### src/rtl/rv_stim_pkg.sv
// rv_stim_pkg: shared encodings, class/state enums and class resolution for the stimulus generator
package rv_stim_pkg;
   localparam logic [6:0] OP_R = 7'b0110011;
   localparam logic [6:0] OP_I = 7'b0010011;
   localparam logic [6:0] OP_LOAD = 7'b0000011;
   localparam logic [31:0] NOP_INSTR = 32'h0000_0013;
   localparam logic [6:0] F7_ZERO = 7'b0000000;
   localparam logic [6:0] F7_ALT = 7'b0100000;
   localparam logic [31:0] LFSR_TAPS = 32'h8020_0003;
   typedef enum logic [1:0] {CLS_R, CLS_I, CLS_LOAD} cls_t;
   typedef enum logic [1:0] {S_RESET, S_WARMUP, S_RUN, S_DONE} state_t;
   // Disabled classes step round-robin R->I->L->R; scanning downward lets the nearest enabled class win.
   function automatic cls_t resolve_cls(input logic [1:0] raw, input logic [2:0] mask);
      logic [1:0] base, k;
      cls_t c;
      base = raw == 2'd3 ? 2'd0 : raw;
      c = CLS_R;
      for (int i = 2; i >= 0; i--) begin
         k = 2'((int'(base) + i) % 3);
         if (mask[k]) c = cls_t'(k);
      end
      return c;
   endfunction
endpackage

### src/rtl/rv_stim_encode.sv
// rv_stim_encode: combinational LFSR state + class -> legal RV32I instruction word
module rv_stim_encode
   import rv_stim_pkg::*;
#(
   parameter int unsigned NUM_REGS = 32,
   parameter int unsigned DMEM_BYTES = 64
) (
   input  logic [29:0] s,
   input  cls_t        cls,
   output logic [31:0] word
);
   localparam logic [4:0] REG_MASK = 5'(NUM_REGS - 1);
   localparam logic [11:0] ADDR_MASK = 12'(DMEM_BYTES - 1);
   logic [4:0] rd, rs1, rs2;
   logic [2:0] f3, ld_f3;
   logic [11:0] imm, imm_i, imm_l;
   logic [6:0] f7;
   logic alt;
   always_comb begin
      rd = s[4:0] & REG_MASK;
      rs1 = s[9:5] & REG_MASK;
      rs2 = s[14:10] & REG_MASK;
      f3 = s[17:15];
      imm = s[29:18];
      alt = s[29];
      f7 = alt && (f3 == 3'd0 || f3 == 3'd5) ? F7_ALT : F7_ZERO;
      imm_i = f3 == 3'd1 ? {F7_ZERO, imm[4:0]} : f3 == 3'd5 ? {alt ? F7_ALT : F7_ZERO, imm[4:0]} : imm;
      // Loads are naturally aligned: LW clears imm[1:0], LH clears imm[0].
      ld_f3 = s[16] ? (s[15] ? 3'b001 : 3'b010) : (s[15] ? 3'b100 : 3'b000);
      imm_l = imm & ADDR_MASK & (s[16] ? (s[15] ? 12'hffe : 12'hffc) : 12'hfff);
      word = cls == CLS_R ? {f7, rs2, rs1, f3, rd, OP_R}
           : cls == CLS_I ? {imm_i, rs1, f3, rd, OP_I}
           : {imm_l, 5'd0, ld_f3, rd, OP_LOAD};
   end
endmodule

### src/rtl/rv_stim_instr_gen.sv
// rv_stim_instr_gen: seedable pseudo-random RV32I instruction stream with warm-up NOPs,
// valid/ready handshake and an optional instruction budget.
module rv_stim_instr_gen
   import rv_stim_pkg::*;
#(
   parameter logic [31:0] SEED = 32'h0000_0070,
   parameter int unsigned NUM_REGS = 32,
   parameter logic [2:0] MODE_MASK = 3'b111,
   parameter int unsigned DMEM_BYTES = 64,
   parameter int unsigned WARMUP_NOPS = 2,
   parameter int unsigned INSTR_COUNT = 0
) (
   input  logic        clk,
   input  logic        reset,
   input  logic        instr_ready,
   output logic        instr_valid,
   output logic [31:0] instr,
   output logic        done,
   output logic [31:0] instr_count
);
   localparam logic [31:0] SEED_INIT = SEED == 32'd0 ? 32'h1 : SEED;
   state_t state, nxt_state;
   logic [31:0] lfsr, nxt_lfsr, warm_cnt, enc_word;
   logic acc, adv;
   cls_t cls;
   assign acc = instr_valid && instr_ready;
   assign adv = acc && (state == S_WARMUP || state == S_RUN);
   assign cls = resolve_cls(nxt_lfsr[31:30], MODE_MASK);
   always_comb begin
      nxt_lfsr = adv ? {1'b0, lfsr[31:1]} ^ (lfsr[0] ? LFSR_TAPS : 32'd0) : lfsr;
      nxt_state = state;
      if (state == S_RESET) nxt_state = WARMUP_NOPS == 0 ? S_RUN : S_WARMUP;
      else if (acc && state == S_WARMUP && warm_cnt == WARMUP_NOPS - 1) nxt_state = S_RUN;
      else if (acc && state == S_RUN && INSTR_COUNT != 0 && instr_count == INSTR_COUNT - 1) nxt_state = S_DONE;
   end
   // The word is encoded from the next LFSR state so it is registered alongside the state change.
   rv_stim_encode #(.NUM_REGS(NUM_REGS), .DMEM_BYTES(DMEM_BYTES)) u_encode (
      .s(nxt_lfsr[29:0]),
      .cls(cls),
      .word(enc_word)
   );
   always_ff @(posedge clk) begin
      if (reset) begin
         state <= S_RESET;
         lfsr <= SEED_INIT;
         warm_cnt <= 32'd0;
         instr <= NOP_INSTR;
         instr_valid <= 1'b0;
         done <= 1'b0;
         instr_count <= 32'd0;
      end else begin
         state <= nxt_state;
         lfsr <= nxt_lfsr;
         instr_valid <= 1'b1;
         instr <= nxt_state == S_RUN && MODE_MASK != 3'b000 ? enc_word : NOP_INSTR;
         done <= nxt_state == S_DONE;
         if (acc && state == S_WARMUP) warm_cnt <= warm_cnt + 32'd1;
         if (acc && state == S_RUN && instr_count != 32'hffff_ffff) instr_count <= instr_count + 32'd1;
      end
   end
endmodule

### config.mk
export PLATFORM = ihp-sg13g2
export DESIGN_NAME = rv_stim_instr_gen
export DESIGN_NICKNAME = d
export VERILOG_FILES = /design/src/rtl/rv_stim_pkg.sv /design/src/rtl/rv_stim_encode.sv /design/src/rtl/rv_stim_instr_gen.sv
export SDC_FILE = /design/constraint.sdc
export NUM_CORES = 1
export LEC_CHECK = 0
export BUFFER_PORTS_ARGS = -buffer_cell sg13g2_buf_2
export CAP_MARGIN = 20
export CORE_UTILIZATION = 51
export CTS_CLUSTER_DIAMETER = 60
export DETAILED_ROUTE_END_ITERATION = 10
export GPL_TIMING_DRIVEN = 1
export PLACE_DENSITY = 0.72
export SLEW_MARGIN = 0
export SYNTH_ARGS = -nofsm -noshare
export SYNTH_HDL_FRONTEND = slang
export SYNTH_SLANG_ARGS = --single-unit
### constraint.sdc
create_clock -name clk -period 2.4 [get_ports clk]
set_clock_uncertainty 0.1 [all_clocks]
set_input_delay 0.24 -clock clk [delete_from_list [all_inputs] [get_ports clk]]
set_output_delay 0.24 -clock clk [all_outputs]
set_load 0.02 [all_outputs]
==> impl_metrics.yaml, run 1 <==
global_route:
  global_route.overflow_total: 0
  grt_first_pass_wirelength_um: 33180
  first_global_vias: 5340
  grt_use_total_pct: 7.847
  grt_antenna_before_repair: 0
  grt_max_degree: 17
critical_path:
  cp.depth: 7
  worst_path_largest_cell_delay_ns: 0.31
  cell_by_cell_listing_of_the_critical_path: "nand2_1 > buf_1 > nor2_2 > nand3_1 > buf_1 > nor4_1 > mux2_1"
  crit_family: "simple AND/OR/NAND/NOR gates"
  cp_data_arrival_time_ns: 1.97
  critical-path-top-cell-by-count: "sg13g2_buf_1"
  timing.reg2reg.worst_path_depth: 7
  timing.critical_path.fanout_max: 8
  cp_data_required_time_ns: 2.55
  timing.critical_path.slowest_stage_cell: "sg13g2_nand3_1"
  worstSetupEndpointType: "register"
  worst-setup-path-type: "register to register"
  worst_setup_sp_type: "register"
  critical_path_buf_inv_count: 2
cts:
  h_tree_levels: 5
  tritoncts_clock_tree: "built"
  clock_latency_ns: 0.37
  cts.root.buffer_cell: "sg13g2_buf_8"
  postCtsHoldBufs: 0
  cts_repair_resize_count: 0
  cts_inserted_buffers: 49
  clock_sink_count: 127
  max-clock-path-buffers: 3
  post-cts-setup-buffers: 0
  clk_pin_slew_worst_paths_ns: 0.02
route:
  route.vias.total: 5175
  antenna_violating_nets_post_route: 0
  wl_metal3_um: 8256
  wire_per_inst_um: 22.00
  drt-initial-drc-count: 281
  via_per_inst: 5.613
  routed_wl_um: 20290
  drt_first_pass_iters: 4
  number_of_remaining_drc_errors: 0
  drt-metal2-wl_um: 11470
  metal4_wire_length_um: 562
job:
  maxCapViolations: 0
floorplan:
  tap-cell-count: 0
  number_of_top_level_pins: 69
  core.rowCount: 40
  core_area_mm2: 0.02308
  die_x_um: 188.1
  die_footprint_mm2: 0.03538
  fp.dieH_um: 188.1
  initial_core_util_pct: 51.79
layout:
  fraction_of_layout_cells_with_a_size_suffix_above_1_pct: 14.43
  final_nets: 926
  area_growth_pct: 23.10
  n_antenna_cell: 0
  utilization_pct: 63.76
synthesis:
  yosysWarningCount: 1
  synthDistinctLibCells: 38
  netlist_area_mm2: 0.01195
  syn_area_per_cell_um2: 17.25
  synth.yosys.seq_area_share_pct: 52.05
  netlist_instances: 693
  synth_top_flop_cell: "sg13g2_dfrbpq_1"
  synth-seq-cells: 127
timing:
  grt_setup_unrepaired: "false"
  final_max_slew_viol_count: 0
  finalCritPeriodShare_pct: 76.00
  max_fanout_violation_count: 1
  final.setup.tns_ns: 0
  headroom_to_the_max_slew_limit_pct: 79.72
  holdWs_ns: 0.03610
  setup_viol: 0
  worst_slew_pin_slew_ns: 0.5085
  period_minus_slack_ns: 1.824
  final_hold_viol_count: 0
  maximum_clock_frequency_mhz: 548.2
placement:
  dp.final_hpwl_um: 15100
  gp_routability_congestion: 0.4953
  placement.io_buffers: 63
min_path:
  hold_depth: 4
  hold_class: "primary input to register"
status:
  outcome: "finished with violations"
  violations: "fanout limit"
power_and_ir_drop:
  powerDensity_mw_per_mm2: 388.0
  design_power_total_mw: 5.709
  irDropWorstVdd_mv: 16.39
  power_leakage_nw: 607.0
-- cell type report --
type | count | area (um2)
fillers | 1179 | 8364
flip-flops and latches | 127 | 6222
inverters | 24 | 130.6
clock buffers | 49 | 1504
tie cells | 132 | 958.0
clock inverters | 1 | 5.443
multi-input cells | 483 | 5010
repair buffers | 106 | 885.4
-- worst min-delay path: stages --
cell,delay (ns)
sg13g2_buf_2,0.08
sg13g2_inv_1,0.07
sg13g2_o21ai_1,0.05
sg13g2_a21oi_1,0.03
-- cell families after synthesis --
logic type | Yosys count | share of synthesized area, %
and+or+nand+nor | 327 | 25.87
xor gates and xnor gates | 25 | 3.036
other | 2 | 0.1214
buffers and inverters | 81 | 5.920
AOI/OAI and AO/OA | 100 | 8.303
DFF | 127 | 52.05
muxes | 31 | 4.706
-- metrics by stage --
| step | area [um2] | setup slack, ns | std cells |
|---|---|---|---|
| floorplan | 12900 | 1.008 | 823 |
| detailed placement | 13210 | 0.5131 | 872 |
| finish | 14710 | 0.5760 | 922 |
| global route | 14710 | 0.4273 | 922 |
| CTS | 14710 | 0.5726 | 922 |
| global placement | 13210 | 0.5863 | 872 |
-- synthesized netlist by cell type, types with 11 or more instances --
library cell     count  area share (%)
sg13g2_a21oi_1      47             3.6
sg13g2_and2_1       34             2.6
sg13g2_and3_1       14             1.5
sg13g2_buf_1        28             1.7
sg13g2_buf_2        17             1.3
sg13g2_dfrbpq_1    127              52
sg13g2_inv_1        24             1.1
sg13g2_mux2_1       31             4.7
sg13g2_nand2_1      65             3.9
sg13g2_nand2b_1     11            0.83
sg13g2_nand3_1      26             2.0
sg13g2_nand4_1      17             1.5
sg13g2_nor2_1       60             3.6
sg13g2_nor2b_1      12            0.91
sg13g2_nor3_1       19             1.4
sg13g2_nor4_1       16             1.5
sg13g2_o21ai_1      35             2.7
sg13g2_or3_1        22             2.3
sg13g2_xnor2_1      11             1.3
sg13g2_xor2_1       14             1.7
-- final timing paths --
| check | endpoint | slack [ns] | startpoint |
|---|---|---|---|
| min | instr_count[1] | 0.04 | reset |
| min reg2reg | lfsr[14] | 0.21 | lfsr[14] |
| max | instr_count[27] | 0.58 | instr_valid |
| max reg2reg | instr_count[27] | 0.58 | instr_valid |
-- power breakdown --
part / internal, mW / switching (mW) / total [mW]
combinational: 0.0195 / 0.0705 / 0.0901
sequential: 2.87 / 0.00342 / 2.87
clock: 1.97 / 0.776 / 2.75
total: 4.86 / 0.850 / 5.71
-- layer usage --
metal	share of wire (%)	global-route usage, %	vias up
Metal1	-	-	2801
Metal2	57	21.14	2265
Metal3	41	11.30	107
Metal5	0	0	-
Metal4	2.8	0.1005	2
-- cell usage in the layout, fill, tap and decap left out, types with 33 or more instances in the layout --
cell type / netlist / layout
sg13g2_a21oi_1: 47 / 47
sg13g2_and2_1: 34 / 34
sg13g2_buf_1: 28 / 42
sg13g2_buf_2: 17 / 64
sg13g2_buf_8: 5 / 33
sg13g2_dfrbpq_1: 127 / 127
sg13g2_nand2_1: 65 / 65
sg13g2_nor2_1: 60 / 60
sg13g2_o21ai_1: 35 / 35
sg13g2_tiehi: 1 / 129
-- state kept, by name (all words and copies together) (netlist names) --
register     count
state            2
lfsr            32
instr_valid      1
instr           27
done             1
warm_cnt        32
instr_count     32
Note: power is estimated with default switching activity, not from simulation.
==> run 2, diff against run 1 <==
--- a/config.mk
+++ b/config.mk
@@ -11,7 +11,7 @@
 export CTS_CLUSTER_DIAMETER = 60
 export DETAILED_ROUTE_END_ITERATION = 10
 export GPL_TIMING_DRIVEN = 1
-export PLACE_DENSITY = 0.72
+export PLACE_DENSITY = 0.75
 export SLEW_MARGIN = 0
 export SYNTH_ARGS = -nofsm -noshare
 export SYNTH_HDL_FRONTEND = slang
==> constraint.sdc (replaced) <==
create_clock -name clk -period 1.6 [get_ports clk]
set_clock_uncertainty 0.1 [all_clocks]
set_input_delay 0.16 -clock clk [delete_from_list [all_inputs] [get_ports clk]]
set_output_delay 0.16 -clock clk [all_outputs]
set_load 0.02 [all_outputs]
==> run 2 against run 1 <==
The flow still finishes with violations (fanout limit). Die area unchanged. Fmax up 20%. Non-clock buffer count up 32. Utilization up 1.5 points. Setup slack worse by 0.50 ns. Critical endpoint is now warm_cnt[29]. Largest power group unchanged.
==> impl_metrics.yaml, run 2 (synthesis results as in run 1) <==
layout:
  final.fill_count: 1112
  largestRegisters: "instr_count x32, lfsr x32, warm_cnt x32"
  layout_commonest_cell: "sg13g2_tiehi"
  area_growth_pct: 25.96
  seqCellArea_mm2: 0.006222
  utilization_pct: 65.24
  fraction_of_layout_cells_with_a_size_suffix_above_1_pct: 15.72
  area_of_the_multi_input_gates_mm2: 0.005048
  final_cell_mix: "sg13g2_tiehi (129), sg13g2_dfrbpq_1 (127), sg13g2_buf_2 (72)"
  n_antenna_cell: 0
  final_nets: 958
route:
  number_of_remaining_drc_errors: 0
  drt_first_pass_iters: 5
  antenna_violating_nets_post_route: 0
  wire_per_inst_um: 22.23
  route.vias.total: 5347
  via_per_inst: 5.605
  drt-initial-drc-count: 315
  routed_wl_um: 21210
global_route:
  grt_antenna_before_repair: 0
  grt_use_total_pct: 8.127
  global_route.overflow_total: 0
  grt_max_degree: 17
  first_global_vias: 5450
  grt_first_pass_wirelength_um: 34190
timing:
  setup_viol: 0
  post-route-worst-setup-slack_ns: 0.07366
  max_fanout_violation_count: 1
  headroom_to_the_max_slew_limit_pct: 87.45
  final_hold_viol_count: 0
  final_max_slew_viol_count: 0
  maximum_clock_frequency_mhz: 655.2
  finalCritPeriodShare_pct: 95.40
  worst_slew_pin_slew_ns: 0.3147
  period_minus_slack_ns: 1.526
  final.setup.tns_ns: 0
job:
  maxCapViolations: 0
critical_path:
  worst-setup-path-type: "register to register"
  worst_setup_sp_type: "register"
  cp_data_arrival_time_ns: 1.66
  worstSetupEndpointType: "register"
  cp_data_required_time_ns: 1.74
  timing.critical_path.fanout_max: 7
cts:
  max-clock-path-buffers: 3
  cts.root.buffer_cell: "sg13g2_buf_8"
  cts_inserted_buffers: 49
  tritoncts_clock_tree: "built"
  clock_latency_ns: 0.37
  h_tree_levels: 5
  clk_pin_slew_worst_paths_ns: 0.02
  clock_sink_count: 127
floorplan:
  number_of_top_level_pins: 69
  die_x_um: 188.1
  initial_core_util_pct: 51.79
  die_footprint_mm2: 0.03538
  fp.dieH_um: 188.1
  tap-cell-count: 0
  core.rowCount: 40
  core_area_mm2: 0.02308
power_and_ir_drop:
  powerDensity_mw_per_mm2: 569.2
  irDropWorstVdd_mv: 8.931
  power_leakage_nw: 598.7
placement:
  placement.setup.worst_slack_ns: 0.008635
  placement.io_buffers: 63
  dp.final_hpwl_um: 15480
  gp_routability_congestion: 0.4950
min_path:
  hold_class: "primary input to register"
status:
  violations: "fanout limit"
  outcome: "finished with violations"
run 2: cell count changes in the layout (fill, tap and decap cells not counted), moves of 2 or more:
cell | before | now
sg13g2_buf_1 | 42 | 60
sg13g2_buf_2 | 64 | 72
sg13g2_buf_4 | 0 | 3
sg13g2_dlygate4sd3_1 | 0 | 2
sg13g2_nor4_1 | 16 | 13
sg13g2_nor4_2 | 4 | 7
run 2: path summary, 6_finish.rpt:
check	cells after the start	from	slack (ns)	end
min reg2reg	2	lfsr[9]	0.21	lfsr[8]
min	2	reset	0.0003	instr_valid
max	7	state[1]	0.07	warm_cnt[29]
max reg2reg	7	state[1]	0.07	warm_cnt[29]
run 2: through the flow:
| step | instance area [um2] | total power [mW] | instances | hold WS [ns] |
|---|---|---|---|---|
| after detailed placement | 13390 | 4.469 | 893 | 0.2073 |
| after global placement | 13390 | 4.466 | 893 | 0.1941 |
| after floorplan | 12900 | 4.445 | 823 | 0.1829 |
| final | 15060 | 8.570 | 954 | 0.0002932 |
| after global routing | 15060 | 8.814 | 954 | 0.03080 |
| after CTS | 14950 | 8.615 | 947 | 0.01398 |
run 2: worst max-delay path, stage by stage, from the launching register on:
cell and delay, ns:
sg13g2_dfrbpq_1 0.24, sg13g2_nand2b_2 0.17, sg13g2_nor4_2 0.23, sg13g2_nand4_1 0.18, sg13g2_buf_4 0.13, sg13g2_buf_2 0.10
sg13g2_or3_1 0.17, sg13g2_a21oi_2 0.08
run 2: routing by layer:
metal	vias to the layer above	GRT usage, %	routed length (um)
Metal5	-	0	0
Metal4	0	0.1634	499
Metal3	88	11.60	8440
Metal2	2392	21.97	12270
Metal1	2867	-	-
run 2: area by class of cell:
type | instances | area share, %
clock buffer | 49 | 9.990
clock inverter | 1 | 0.03615
sequential | 127 | 41.32
multi-input combinational | 483 | 33.53
inverter | 24 | 0.8677
timing repair buffer | 138 | 7.893
tie | 132 | 6.363
run 2: power breakdown:
part	switching (mW)	internal [mW]
registers	0.00609	4.30
logic	0.106	0.0335
clock network	1.17	2.96
total	1.28	7.29
run 2: what timing repair did:
action                     CTS  global route
hold buffers                 2             0
pin swaps                    1             7
hold endpoints to repair     1             0
gates resized for setup      0             8
setup buffers                2             7
setup endpoints to repair    3            38
